File: config.mk
export PLATFORM = asap7
export DESIGN_NAME = mem_arbiter
export DESIGN_NICKNAME = d
export VERILOG_FILES = /design/src/rtl/mem_arbiter.sv
export SDC_FILE = /design/constraint.sdc
export NUM_CORES = 1
export LEC_CHECK = 0
export BUFFER_PORTS_ARGS = -buffer_cell BUFx4_ASAP7_75t_R
export CORE_MARGIN = 0.75
export CORE_UTILIZATION = 30
export CORNER = BC
export DETAILED_ROUTE_END_ITERATION = 16
export PLACE_DENSITY = 0.77
export REMOVE_ABC_BUFFERS = 1
export SLEW_MARGIN = 10
export SYNTH_ARGS = -nofsm -noshare
export SYNTH_HDL_FRONTEND = slang
export SYNTH_SLANG_ARGS = --single-unit
export TNS_END_PERCENT = 5
File: constraint.sdc
# times in ps, capacitances in fF
create_clock -name CLK -period 190 [get_ports CLK]
set_input_delay 38 -clock CLK [delete_from_list [all_inputs] [get_ports CLK]]
set_output_delay 38 -clock CLK [all_outputs]
set_load 0.5 [all_outputs]
File: src/rtl/mem_arbiter.sv
// mem_arbiter: shares one single-ported RAM between the coherence bus data port and two
// instruction-fetch ports. Data wins by default, fetches alternate between cores.
module mem_arbiter #(
  parameter int unsigned STARVE_LIMIT = 2,
  parameter bit          ERR_RETRY    = 1'b1
) (
  input  logic             CLK,
  input  logic             nRST,
  input  logic             bus_dREN,
  input  logic             bus_dWEN,
  input  logic [31:0]      bus_daddr,
  input  logic [31:0]      bus_dstore,
  output logic             bus_dwait,
  output logic [31:0]      bus_dload,
  input  logic [1:0]       iREN,
  input  logic [1:0][31:0] iaddr,
  output logic [1:0]       iwait,
  output logic [1:0][31:0] iload,
  output logic             ramREN,
  output logic             ramWEN,
  output logic [31:0]      ramaddr,
  output logic [31:0]      ramstore,
  input  logic [31:0]      ramload,
  input  logic [1:0]       ramstate
);

  typedef enum logic [1:0] {IDLE, DGRANT, IGRANT} ArbState;

  localparam logic [1:0]    RAM_ACCESS = 2'b10;
  localparam logic [1:0]    RAM_ERROR  = 2'b11;
  localparam int unsigned   CW         = (STARVE_LIMIT < 2) ? 1 : $clog2(STARVE_LIMIT + 1);
  localparam logic [CW-1:0] LIMIT      = CW'(STARVE_LIMIT);

  ArbState       r_state;
  logic          r_igrantId;
  logic          r_lastIcore;
  logic [CW-1:0] r_starveCnt;

  ArbState       w_stateNext;
  logic          w_igrantIdNext;
  logic          w_lastIcoreNext;
  logic [CW-1:0] w_starveCntNext;

  logic          w_dReq;
  logic          w_iReq;
  logic          w_starveHold;
  logic          w_ramDone;
  logic          w_ramRetry;
  logic [31:0]   w_loadData;
  logic [CW-1:0] w_starveInc;
  logic          w_pickId;

  assign w_dReq       = bus_dREN | bus_dWEN;
  assign w_iReq       = |iREN;
  assign w_starveHold = (STARVE_LIMIT != 0) && (r_starveCnt == LIMIT) && w_iReq;
  // Without retry an ERROR completes the transfer, but its data is never handed on.
  assign w_ramDone    = (ramstate == RAM_ACCESS) || (!ERR_RETRY && (ramstate == RAM_ERROR));
  assign w_ramRetry   = ERR_RETRY && (ramstate == RAM_ERROR);
  assign w_loadData   = (ramstate == RAM_ERROR) ? 32'h0 : ramload;
  assign w_starveInc  = (r_starveCnt == LIMIT) ? r_starveCnt : r_starveCnt + CW'(1);
  assign w_pickId     = (iREN == 2'b11) ? ~r_lastIcore : iREN[1];

  always_comb begin
    w_stateNext     = r_state;
    w_igrantIdNext  = r_igrantId;
    w_lastIcoreNext = r_lastIcore;
    w_starveCntNext = r_starveCnt;
    ramREN          = 1'b0;
    ramWEN          = 1'b0;
    ramaddr         = 32'h0;
    ramstore        = 32'h0;
    bus_dwait       = 1'b1;
    bus_dload       = 32'h0;
    iwait           = 2'b11;
    iload           = '0;

    case (r_state)
      IDLE: begin
        if (w_dReq && !w_starveHold) begin
          w_stateNext = DGRANT;
        end else if (w_iReq) begin
          w_stateNext    = IGRANT;
          w_igrantIdNext = w_pickId;
        end
      end

      DGRANT: begin
        ramWEN   = bus_dWEN;
        ramREN   = bus_dREN & ~bus_dWEN;
        ramaddr  = bus_daddr;
        ramstore = bus_dstore;
        if (w_ramDone) begin
          bus_dwait       = 1'b0;
          bus_dload       = w_loadData;
          w_stateNext     = IDLE;
          w_starveCntNext = w_iReq ? w_starveInc : '0;
        end else if (w_ramRetry || !w_dReq) begin
          w_stateNext = IDLE;
        end
      end

      IGRANT: begin
        ramREN  = 1'b1;
        ramaddr = iaddr[r_igrantId];
        if (w_ramDone) begin
          iwait[r_igrantId] = 1'b0;
          iload[r_igrantId] = w_loadData;
          w_lastIcoreNext   = r_igrantId;
          w_starveCntNext   = '0;
          w_stateNext       = IDLE;
        end else if (w_ramRetry || !iREN[r_igrantId]) begin
          w_stateNext = IDLE;
        end
      end

      default: w_stateNext = IDLE;
    endcase
  end

  // Reset drops the grant at once, so the RAM enables fall without waiting for a clock.
  always_ff @(posedge CLK or negedge nRST) begin
    if (!nRST) begin
      r_state     <= IDLE;
      r_igrantId  <= 1'b0;
      r_lastIcore <= 1'b1;
      r_starveCnt <= '0;
    end else begin
      r_state     <= w_stateNext;
      r_igrantId  <= w_igrantIdNext;
      r_lastIcore <= w_lastIcoreNext;
      r_starveCnt <= w_starveCntNext;
    end
  end

endmodule

### Yosys cells after proc, flatten, opt, wreduce, memory -nomap -nowiden

Index checks and enable logic that the tools add are counted.

* register bits after elaboration: 6
* bits of input ports: 168
* output and inout port bits: 165
* logic and storage cells: 75

* reduce and logical (&&, ||, !) cells: 15
* $add $sub $neg: 1
* multiplexer cells: 34
* eq/ne operators: 12
* bitwise operators: 7
* magnitude comparators: 2

Operator list (number)
* 32-bit two-way mux: 7
* 64-bit two-way mux: 2
* 64-bit AND: 1
* 32-bit case mux with 2 select lines: 1
* 32-bit demux with 1-bit select: 1
* 2-bit two-way mux: 12
* 3-bit != test (second input constant): 4
* 2-bit equality test (second input constant): 5
* 1-bit two-way mux: 7
* 2-bit case mux with 3 select lines: 1
* 3-bit AND reduction: 2
* 2-bit != test (second input constant): 2
* 2-bit case mux with 2 select lines: 1
* 4-bit AND reduction: 1
* 1-bit logical AND: 3
* 1-bit logical NOT: 3
* 1-bit NOT: 3
* 2-bit by 1-bit adder with 2-bit output (second input constant): 1
* 2-bit by 1-bit equality test with 1-bit output (second input constant): 1
* 2-bit logical NOT: 1
* 1-bit logical OR: 2
* 1-bit by 2-bit < comparator with 1-bit output (second input constant): 1
* 2-bit NOT: 1
* 1-bit case mux with 2 select lines: 1
* other kinds (7): 7

### Depth between registers and ports, before layout

Gate-level depths: netlist of run 1.

* depth after elaboration: 7
* gate-level depth with buffers: 6
* mapped depth without buffers: 5

### Least setup slack after synthesis of run 1

Ideal clock, no wire load.

* path type: flip-flop to output port
* from: register r_state[0]
* to: output port iload[23] in the netlist's numbering
* path buffers: 1
* path slack: 2.7 ps
* data arrival time: 149.3 ps
* cell stages (with the launch flop): 6
* cell sequence: DFFASRHQNx1 -> INVx3 -> OR4x2 -> NOR2x2 -> BUFx3 -> AND2x2

RTL lines
* start: declaration: RTL line 34 `ArbState r_state;`
* start signal: assignment: RTL line 128 `r_state <= w_stateNext;`
* end: declaration: RTL line 18 `output logic [1:0][31:0] iload,`

==> flow_metrics.py, run 1 <==
metrics = {
    "worst_setup_path": {
        "cp_slowest_stage_delay_ps": 47,
        "rr_worst_depth": 6,
        "worstSetupEndpointType": "output port",
        "crit_buf_inv": 3,
        "path_class": "reg -> out",
        "cp-start-kind": "flip-flop",
        "cp.arrival_ps": 192,
        "worstPathMaxFanout": 11,
        "r2r_end": "r_starveCnt[1]",
        "r2r-start": "r_state[0]",
        "cp_top_family": "simple AND/OR/NAND/NOR gates",
        "crit_required_ps": 152,
        "slowest_stage": "DFFASRHQNx1",
        "path_cells": "INVx3 -> OR4x2 -> NOR2x2 -> BUFx6f -> AND2x2 -> BUFx4",
        "r2r_setup_slack_ps": 13,
    },
    "run_status": {
        "violations": "negative setup slack",
        "status": "finished with violations",
    },
    "timing": {
        "hold_slack_ps": 8.649,
        "finalClockSkew_ps": 0.9964,
        "slew_viol_final": 0,
        "slew_headroom_pct": 80.39,
        "worstMarginPinSlew_ps": 62.74,
        "fin_ws_ps": -39.51,
        "fmax_mhz": 4357,
        "setup_violations": 165,
        "period_share_pct": 120.8,
        "fin_crit_ps": 229.5,
        "rsz0062_at_grt": "yes",
        "hold_viol": 0,
    },
    "grt": {
        "grt_max_degree": 36,
        "grt_remaining_overflow": 0,
        "grt_pass1_vias": 4517,
        "grt_pass1_wl_mm": 2.237,
        "grtUsageTotal_pct": 13.03,
    },
    "detailed_routing": {
        "vias": 4335,
        "drt_wl_total_mm": 1.451,
        "wl_per_cell_um": 2.029,
        "detail_route.vias_per_cell": 6.063,
        "ant_nets": 0,
        "drt-pass1-iter-count": 2,
        "drtIter0Drc": 81,
        "drc": 0,
    },
    "clock_network": {
        "cts_buffers": 3,
        "cts_sinks": 6,
        "clkTransAtPathRegs_ps": 10,
        "cts_tree": "built",
        "cts-htree-levels": 1,
        "holdBufCountCts": 0,
        "cts_max_path_buffers": 2,
        "clock-root-buffer": "BUFx2",
        "clk_latency_ps": 27,
    },
    "yosys": {
        "synthFlopType": "DFFASRHQNx1",
        "synth-seq-cells": 6,
        "syn_inst": 304,
        "yosysWarnings": 1,
        "seq_area_frac_synth_pct": 7.711,
        "netlist_area_sq_um": 29.50,
        "ys_types": 25,
        "postSynth.asyncResetShare_pct": 100.0,
        "syn_avg_cell_area_sq_um": 0.09702,
    },
    "pwr": {
        "power_mw": 1.481,
        "switchingPower_mw": 0.5076,
        "powerDensity_mw_per_mm2": 22060,
        "p_int_mw": 0.9731,
        "switching_share_pct": 34.28,
        "seqPwrFrac_pct": 6.6,
        "combPwrFrac_pct": 90.7,
        "ir_drop_v": 0.008085,
        "p_leak_nw": 52.06,
        "clkPwrFrac_pct": 2.7,
    },
    "die": {
        "initial_core_util_pct": 30.71,
        "fp.dieH_um": 11.42,
        "io-pin-count": 333,
        "die-area_sq_um": 130.3,
        "die_w_um": 11.42,
        "core_sq_um": 96.05,
        "rows": 36,
    },
    "place": {
        "portBuffers": 332,
        "place_congestion": 0.5763,
        "dpl.hpwl_mm": 1.260,
    },
    "finish": {
        "fin_nets": 813,
        "area_delta_synth_final_pct": 127.5,
        "antenna_cells": 0,
        "drive_above_1_share_pct": 79.16,
        "fillers": 558,
    },
    "hold_path": {
        "holdCritPathClass": "in -> async",
    },
    "flow_run": {
        "maxCapViolCount": 0,
    },
}
-- cells in the final DEF, fill, tap and decap left out, types with 2 or more instances in the layout --
master / n
AND2x2: 129
AND2x4: 3
AND3x1: 35
AO21x1: 36
AO22x1: 33
BUFx2: 3
BUFx3: 14
BUFx4: 331
BUFx4f: 2
BUFx6f: 13
DFFASRHQNx1: 6
INVx1: 9
INVx3: 2
NAND2x1: 2
NOR2x2: 2
OA21x2: 3
OR2x2: 2
TIEHIx1: 6
-- repair_timing --
action,4_1_cts,5_1_grt
resized for setup,6,7
pin swaps,1,2
gates cloned,0,1
setup buffers,1,0
setup endpoints to repair,165,165
-- power groups by stage --
stage / clock [mW] / combinational, mW / sequential (mW)
4_1_cts: 0.0391 / 1.35 / 0.0976
3_3_place_gp: 0 / 1.32 / 0.0996
2_1_floorplan: 0 / 0.566 / 0.149
5_1_grt: 0.0420 / 1.40 / 0.0994
6_report: 0.0394 / 1.34 / 0.0978
3_5_place_dp: 0 / 1.33 / 0.100
-- cell type report --
| cell class | count | area, sq um | area share, % |
|---|---|---|---|
| clock buffers | 3 | 0.2187 | 0.3259 |
| multi-input cells | 255 | 24.32 | 36.24 |
| flip-flops and latches | 6 | 2.274 | 3.389 |
| well taps | 72 | 2.100 | 3.128 |
| repair buffers | 361 | 37.34 | 55.64 |
| inverters | 12 | 0.5978 | 0.8907 |
| tie cells | 6 | 0.2624 | 0.3910 |
-- logic make-up after synthesis --
| family | Yosys count | synth area share (%) |
|---|---|---|
| flip-flops | 6 | 7.711 |
| AO/OA/AOI/OAI | 76 | 28.03 |
| AND/OR/NAND/NOR | 179 | 53.83 |
| buffers and inverters | 42 | 10.28 |
| other | 1 | 0.1483 |
-- how the worst max path moves through the flow --
stage,depth (start not counted),slack (ps),endpoint,startpoint
after floorplan,3,-138,iload[0],r_igrantId
after global routing,6,-45,iload[57],r_state[0]
after detailed placement,7,-18,iload[2],ramstate[1]
final,6,-40,iload[20],r_state[0]
after global placement,7,-16,iload[57],ramstate[1]
after CTS,6,-38,iload[2],r_state[0]
-- metrics by stage --
| step | util, % | worst slack [ps] | TNS [ps] | cell area (sq um) | cells |
|---|---|---|---|---|---|
| final | 69.87 | -39.51 | -4918 | 67.11 | 715 |
| after global routing | 69.87 | -45.04 | -5720 | 67.11 | 715 |
| after CTS | 69.54 | -38.38 | -4672 | 66.79 | 714 |
| after detailed placement | 68.97 | -17.66 | -1097 | 66.25 | 710 |
| after global placement | 68.97 | -15.93 | -1047 | 66.25 | 710 |
| after floorplan | - | -138.4 | -12748 | 27.26 | 279 |
-- Yosys cell counts (2+ instances only) --
cell type	count	area, sq um
INVx3	2	0.1458
AND2x2	132	11.55
OR2x2	2	0.1750
OA21x2	3	0.3062
NOR2x2	2	0.2916
AO21x1	36	3.149
DFFASRHQNx1	6	2.274
NAND2x1	2	0.1750
AO22x1	33	4.330
BUFx2	16	1.166
BUFx3	13	1.137
INVx1	10	0.4374
AND3x1	35	3.062
-- per-layer routing --
metal / vias up / wire [um] / GRT usage, % / share of wire, %
M6: 0 / 0 / 0 / 0
M1: 1699 / - / - / -
M5: 0 / 124 / 6.519 / 8.5
M7: - / 0 / 0 / 0
M3: 428 / 594 / 23.04 / 41
M2: 2063 / 477 / 25.65 / 33
M4: 145 / 255 / 9.263 / 18
-- registers in the layout, summed over array words and instances, names as in the netlist --
register / cells
r_igrantId: 1
r_lastIcore: 1
r_starveCnt: 2
r_state: 2
(Power assumes the default switching activity.)
==> run 2: changes to the inputs <==
Settings changed: ABC_AREA set to 1, PLACE_DENSITY 0.77 to 0.73.
==> flow_metrics.py, run 2 <==
metrics = {
    "grt": {
        "grt_max_degree": 36,
        "grt_remaining_overflow": 0,
        "grt_pass1_vias": 4375,
        "grtUsageTotal_pct": 12.53,
        "grt_pass1_wl_mm": 2.258,
    },
    "yosys": {
        "postSynth.asyncResetShare_pct": 100.0,
        "netlist_area_sq_um": 32.79,
        "synth_top_cell_area_share_pct": 17.34,
        "syn_inst": 346,
        "synth_fa_ha_area_share_pct": 0,
        "syn_avg_cell_area_sq_um": 0.09477,
        "synth-compound-area-share_pct": 25.74,
        "synth-seq-cells": 6,
        "synth_comb_area_leader": "simple AND/OR/NAND/NOR gates",
        "synth.most_common_cell": "AND2x2",
        "yosysTopAreaCell": "AND2x2",
        "synth_area_leaders": "AND2x2 (17%), NOR2x1 (17%), AO22x1 (13%)",
        "synthFlopType": "DFFASRHQNx1",
        "ys_top_cells_by_count": "AND2x2 (65), NOR2x1 (62), INVx1 (43), AND3x1 (36), AO21x1 (34)",
        "yosys.area_share.simple_pct": 52.56,
        "yosysWarnings": 1,
        "ys_types": 26,
        "seq_area_frac_synth_pct": 6.936,
        "synthXorXnorAreaFrac_pct": 0.4891,
    },
    "finish": {
        "reg.largest.list": "r_starveCnt: 2 flops, r_state: 2 flops",
        "antenna_cells": 0,
        "drive_above_1_share_pct": 66.86,
        "layout_common_cells": "BUFx4 (271), AND2x2 (64), NOR2x1 (55)",
        "fin_nets": 858,
        "final_common_cell": "BUFx4",
        "final_cells": 764,
        "area_delta_synth_final_pct": 120.9,
    },
    "clock_network": {
        "clk_latency_ps": 27,
        "holdBufCountCts": 0,
        "cts_sinks": 6,
        "cts_buffers": 3,
        "clkTransAtPathRegs_ps": 10,
        "cts_tree": "built",
        "cts-htree-levels": 1,
        "cts_max_path_buffers": 2,
        "clock-root-buffer": "BUFx2",
    },
    "worst_setup_path": {
        "worstPathMaxFanout": 7,
        "crit_required_ps": 152,
        "cp.arrival_ps": 191,
        "critPathMostFrequentCell": "NAND2x2",
        "cp-start-kind": "flip-flop",
        "path_cells": "INVx4 -> NOR2x2 -> NAND2x2 -> INVx3 -> NAND2x2 -> BUFx6f -> NOR2x1 -> BUFx4",
        "crit_buf_inv": 4,
        "slowest_stage": "DFFASRHQNx1",
        "path_class": "reg -> out",
        "worstSetupEndpointType": "output port",
        "cp_slowest_stage_delay_ps": 50,
        "cp_top_family": "buffers and inverters",
    },
    "place": {
        "place_congestion": 0.6268,
        "dpl.hpwl_mm": 1.340,
        "dpl_worst_slack_ps": -17.27,
        "dp_cells": 756,
        "portBuffers": 332,
    },
    "detailed_routing": {
        "detail_route.vias_per_cell": 5.918,
        "ant_nets": 0,
        "wl_m2_um": 466,
        "dr_wl_m4_um": 349,
        "drt_wl_total_mm": 1.570,
        "wl_per_cell_um": 2.055,
        "drt-pass1-iter-count": 4,
        "vias": 4521,
        "drtIter0Drc": 81,
        "drc": 0,
        "wl_m3_um": 636,
    },
    "die": {
        "core_sq_um": 106.9,
        "io-pin-count": 333,
        "fp.dieH_um": 11.95,
        "die-area_sq_um": 142.9,
        "initial_core_util_pct": 30.66,
        "die_w_um": 11.95,
        "rows": 38,
    },
    "timing": {
        "fin_crit_ps": 228.8,
        "worstMarginPinSlew_ps": 66.18,
        "setup_violations": 165,
        "rsz0062_at_grt": "yes",
        "fmax_mhz": 4371,
        "period_share_pct": 120.4,
        "slew_headroom_pct": 79.32,
        "hold_slack_ps": 8.816,
        "finalClockSkew_ps": 1.301,
        "slew_viol_final": 0,
        "hold_viol": 0,
        "fin_ws_ps": -38.79,
    },
    "hold_path": {
        "holdCritPathClass": "in -> async",
    },
    "pwr": {
        "power_mw": 1.665,
        "powerDensity_mw_per_mm2": 22980,
        "p_leak_nw": 54.48,
        "ir_drop_v": 0.01449,
    },
    "flow_run": {
        "maxCapViolCount": 0,
    },
    "run_status": {
        "violations": "negative setup slack",
        "status": "finished with violations",
    },
}
run 2: kinds of logic after synthesis:
kind of cell              count (synthesis)
xor gates and xnor gates                  1
DFF                                       6
buffers and inverters                    75
and+or+nand+nor                         186
AOI/OAI and AO/OA                        77
other                                     1
run 2: what timing repair did:
action,4_1_cts,5_1_grt
hold endpoints to repair,0,0
setup buffers,1,3
resized for setup,66,32
pin swaps,1,32
gates cloned,0,1
endpoints found under the setup margin,165,165
run 2: path summary, 6_finish.rpt:
kind	end	from	slack, ps	depth (start not counted)
worst max-delay path	iload[20]	r_state[0]	-39	8
worst min-delay path	r_state[1]	nRST	9	1
worst max register to register	r_starveCnt[1]	r_state[1]	12	8
worst min register to register	r_lastIcore	r_lastIcore	38	1
max in group asynchronous	r_lastIcore	nRST	164	1
min in group CLK	r_lastIcore	r_lastIcore	38	1
run 2: power breakdown:
| part | internal, mW | switching (mW) | leakage, nW |
|---|---|---|---|
| Sequential | 0.0783 | 0.0308 | 0.674 |
| Clock | 0.0210 | 0.0175 | 0.130 |
| Combinational | 0.937 | 0.579 | 53.7 |
| Total | 1.04 | 0.628 | 54.5 |
run 2: final cells by class:
class	count	area, sq um
Clock buffer	3	0.2187
Fill cell	574	34.50
Inverter	46	2.114
Multi-Input combinational cell	264	26.32
Sequential cell	6	2.274
Tap cell	76	2.216
Tie cell	6	0.2624
Timing Repair Buffer	363	39.03
run 2: layer usage:
| layer | up-vias | share of wire, % | GRT usage (%) |
|---|---|---|---|
| M1 | 1789 | - | - |
| M2 | 2134 | 30 | 23.02 |
| M3 | 443 | 41 | 22.68 |
| M4 | 145 | 22 | 11.60 |
| M5 | 6 | 7.2 | 4.770 |
| M6 | 4 | 0.19 | 0.2295 |
| M7 | - | 0 | 0 |
run 2: worst register-to-register path, delay by kind of cell, from the launching register on:
family                 cells  stage delay, ps
flip-flops                 1              51
AND/OR/NAND/NOR            3              45
AO/OA/AOI/OAI              2              27
buffers and inverters      3              50
run 2: metrics by stage:
stage / setup TNS [ps] / cell area (sq um) / utilization, %
global route: -5276 / 72.43 / 67.74
finish: -4376 / 72.43 / 67.74
floorplan: -15886 / 30.47 / -
detailed placement: -1057 / 69.49 / 64.99
global placement: -1088 / 69.49 / 64.99
CTS: -4466 / 71.00 / 66.40
==> run 3: changes to the inputs <==
Settings changed: CAP_MARGIN set to 20, CELL_PAD_IN_SITES_DETAIL_PLACEMENT set to 0, CELL_PAD_IN_SITES_GLOBAL_PLACEMENT set to 1, CORE_UTILIZATION 30 to 21, PLACE_DENSITY 0.73 to 0.81.
==> flow_metrics.py, run 3 (synthesis gave the netlist of run 2 again) <==
metrics = {
    "run_status": {
        "status": "finished with violations",
        "violations": "negative setup slack",
    },
    "finish": {
        "layout_common_cells": "BUFx4 (271), AND2x2 (63), NOR2x1 (56)",
        "drive_above_1_share_pct": 66.52,
        "final_cells": 779,
        "antenna_cells": 0,
        "reg.largest.list": "r_starveCnt: 2 flops, r_state: 2 flops",
        "final_common_cell": "BUFx4",
        "fillers": 784,
        "fin_nets": 857,
        "area_delta_synth_final_pct": 123.3,
        "fin_area_sq_um": 73.22,
    },
    "timing": {
        "slew_headroom_pct": 76.24,
        "fmax_mhz": 4238,
        "hold_viol": 0,
        "slew_viol_final": 0,
        "finalClockSkew_ps": 0.5651,
        "period_share_pct": 124.2,
        "worstMarginPinSlew_ps": 76.02,
        "setup_violations": 165,
        "fin_crit_ps": 236.0,
        "fin_ws_ps": -45.99,
        "rsz0062_at_grt": "yes",
    },
    "pwr": {
        "powerDensity_mw_per_mm2": 23080,
        "power_mw": 1.690,
        "p_leak_nw": 55.21,
        "ir_drop_v": 0.005907,
    },
    "die": {
        "fp.dieH_um": 14.00,
        "die-area_sq_um": 195.9,
        "core_sq_um": 154.9,
        "initial_core_util_pct": 21.16,
        "io-pin-count": 333,
        "rows": 46,
        "die_w_um": 14.00,
    },
    "detailed_routing": {
        "drtIter0Drc": 113,
        "detail_route.vias_per_cell": 5.711,
        "wl_per_cell_um": 2.014,
        "drt_wl_total_mm": 1.569,
        "drt-pass1-iter-count": 6,
        "ant_nets": 0,
        "drc": 0,
        "vias": 4449,
    },
    "worst_setup_path": {
        "worstPathMaxFanout": 7,
        "cp.arrival_ps": 198,
        "worstSetupEndpointType": "output port",
        "cp-start-kind": "flip-flop",
        "critPathMostFrequentCell": "NAND2x2",
        "slowest_stage": "DFFASRHQNx1",
        "crit_required_ps": 152,
        "cp_top_family": "buffers and inverters",
        "path_cells": "INVx4 -> NOR2x2 -> NAND2x2 -> INVx3 -> NAND2x2 -> BUFx6f -> NOR2x1 -> BUFx4f",
        "cp_slowest_stage_delay_ps": 50,
        "r2r_setup_slack_ps": 17,
        "crit_buf_inv": 4,
        "path_class": "reg -> out",
    },
    "clock_network": {
        "cts_sinks": 6,
        "cts-htree-levels": 1,
        "cts_tree": "built",
        "cts_max_path_buffers": 2,
        "clk_latency_ps": 34,
        "clock-root-buffer": "BUFx4",
        "clkTransAtPathRegs_ps": 8,
        "cts_buffers": 3,
    },
    "grt": {
        "grt_pass1_wl_mm": 2.386,
        "grt_remaining_overflow": 0,
        "grt_max_degree": 36,
        "grt_pass1_vias": 4647,
        "grtUsageTotal_pct": 9.564,
    },
    "place": {
        "detailed_place.area_sq_um": 70.19,
        "dpl.hpwl_mm": 1.360,
        "place_congestion": 0.6263,
        "portBuffers": 332,
        "dp_cells": 774,
    },
    "hold_path": {
        "holdCritPathClass": "in -> async",
    },
    "flow_run": {
        "maxCapViolCount": 0,
    },
}
-- run 3: changes by cell type in the layout (fill, tap and decap cells not counted), sizes merged --
cell	change
BUF	-1
-- run 3: metrics by stage --
step / TNS [ps] / utilization (%) / setup WS [ps] / hold slack (ps)
3_3_place_gp: -1063 / 45.30 / -17.96 / 40.06
5_1_grt: -6332 / 47.26 / -53.24 / 2.505
4_1_cts: -5663 / 46.70 / -46.49 / 2.597
6_report: -5485 / 47.26 / -45.99 / 2.464
3_5_place_dp: -1071 / 45.30 / -19.11 / 41.36
2_1_floorplan: -15886 / - / -150.8 / 12.21
-- run 3: timing repair --
action / in CTS / in global routing
hold buffers: 0 / 0
gates resized for setup: 86 / 25
pin swaps: 4 / 27
setup endpoints to repair: 165 / 165
cloned: 1 / 0
setup buffers: 0 / 1
-- run 3: report_power, final --
part | switching (mW) | total, mW | internal, mW
logic | 0.586 | 1.53 | 0.943
clock network | 0.0174 | 0.0549 | 0.0374
registers | 0.0276 | 0.106 | 0.0783
-- run 3: final cells by class --
type / instances / area (sq um) / share of cell area (%)
Sequential cell: 6 / 2.274 / 3.106
Tie cell: 6 / 0.2624 / 0.3584
Timing Repair Buffer: 362 / 39.28 / 53.64
Clock buffer: 3 / 0.3062 / 0.4182
Tap cell: 92 / 2.683 / 3.664
Inverter: 46 / 2.114 / 2.887
Multi-Input combinational cell: 264 / 26.30 / 35.92
-- run 3: routing by layer --
metal  global-route usage [%]  vias up  wire length (um)
M6                     0.2679        0                 3
M5                      5.401        6               151
M4                      8.066      147               308
M7                          0        -                 0
M1                          -     1787                 -
M3                      16.45      437               621
M2                      17.62     2072               484
-- run 3: worst paths after layout --
path / start / end / cells past startpoint
max: r_state[0] / iload[2] / 8
min: nRST / r_state[0] / 1
max reg2reg: r_state[1] / r_state[0] / 8
min reg2reg: r_lastIcore / r_lastIcore / 1
max in group asynchronous: nRST / r_lastIcore / 1
min in group CLK: iREN[1] / r_igrantId / 4
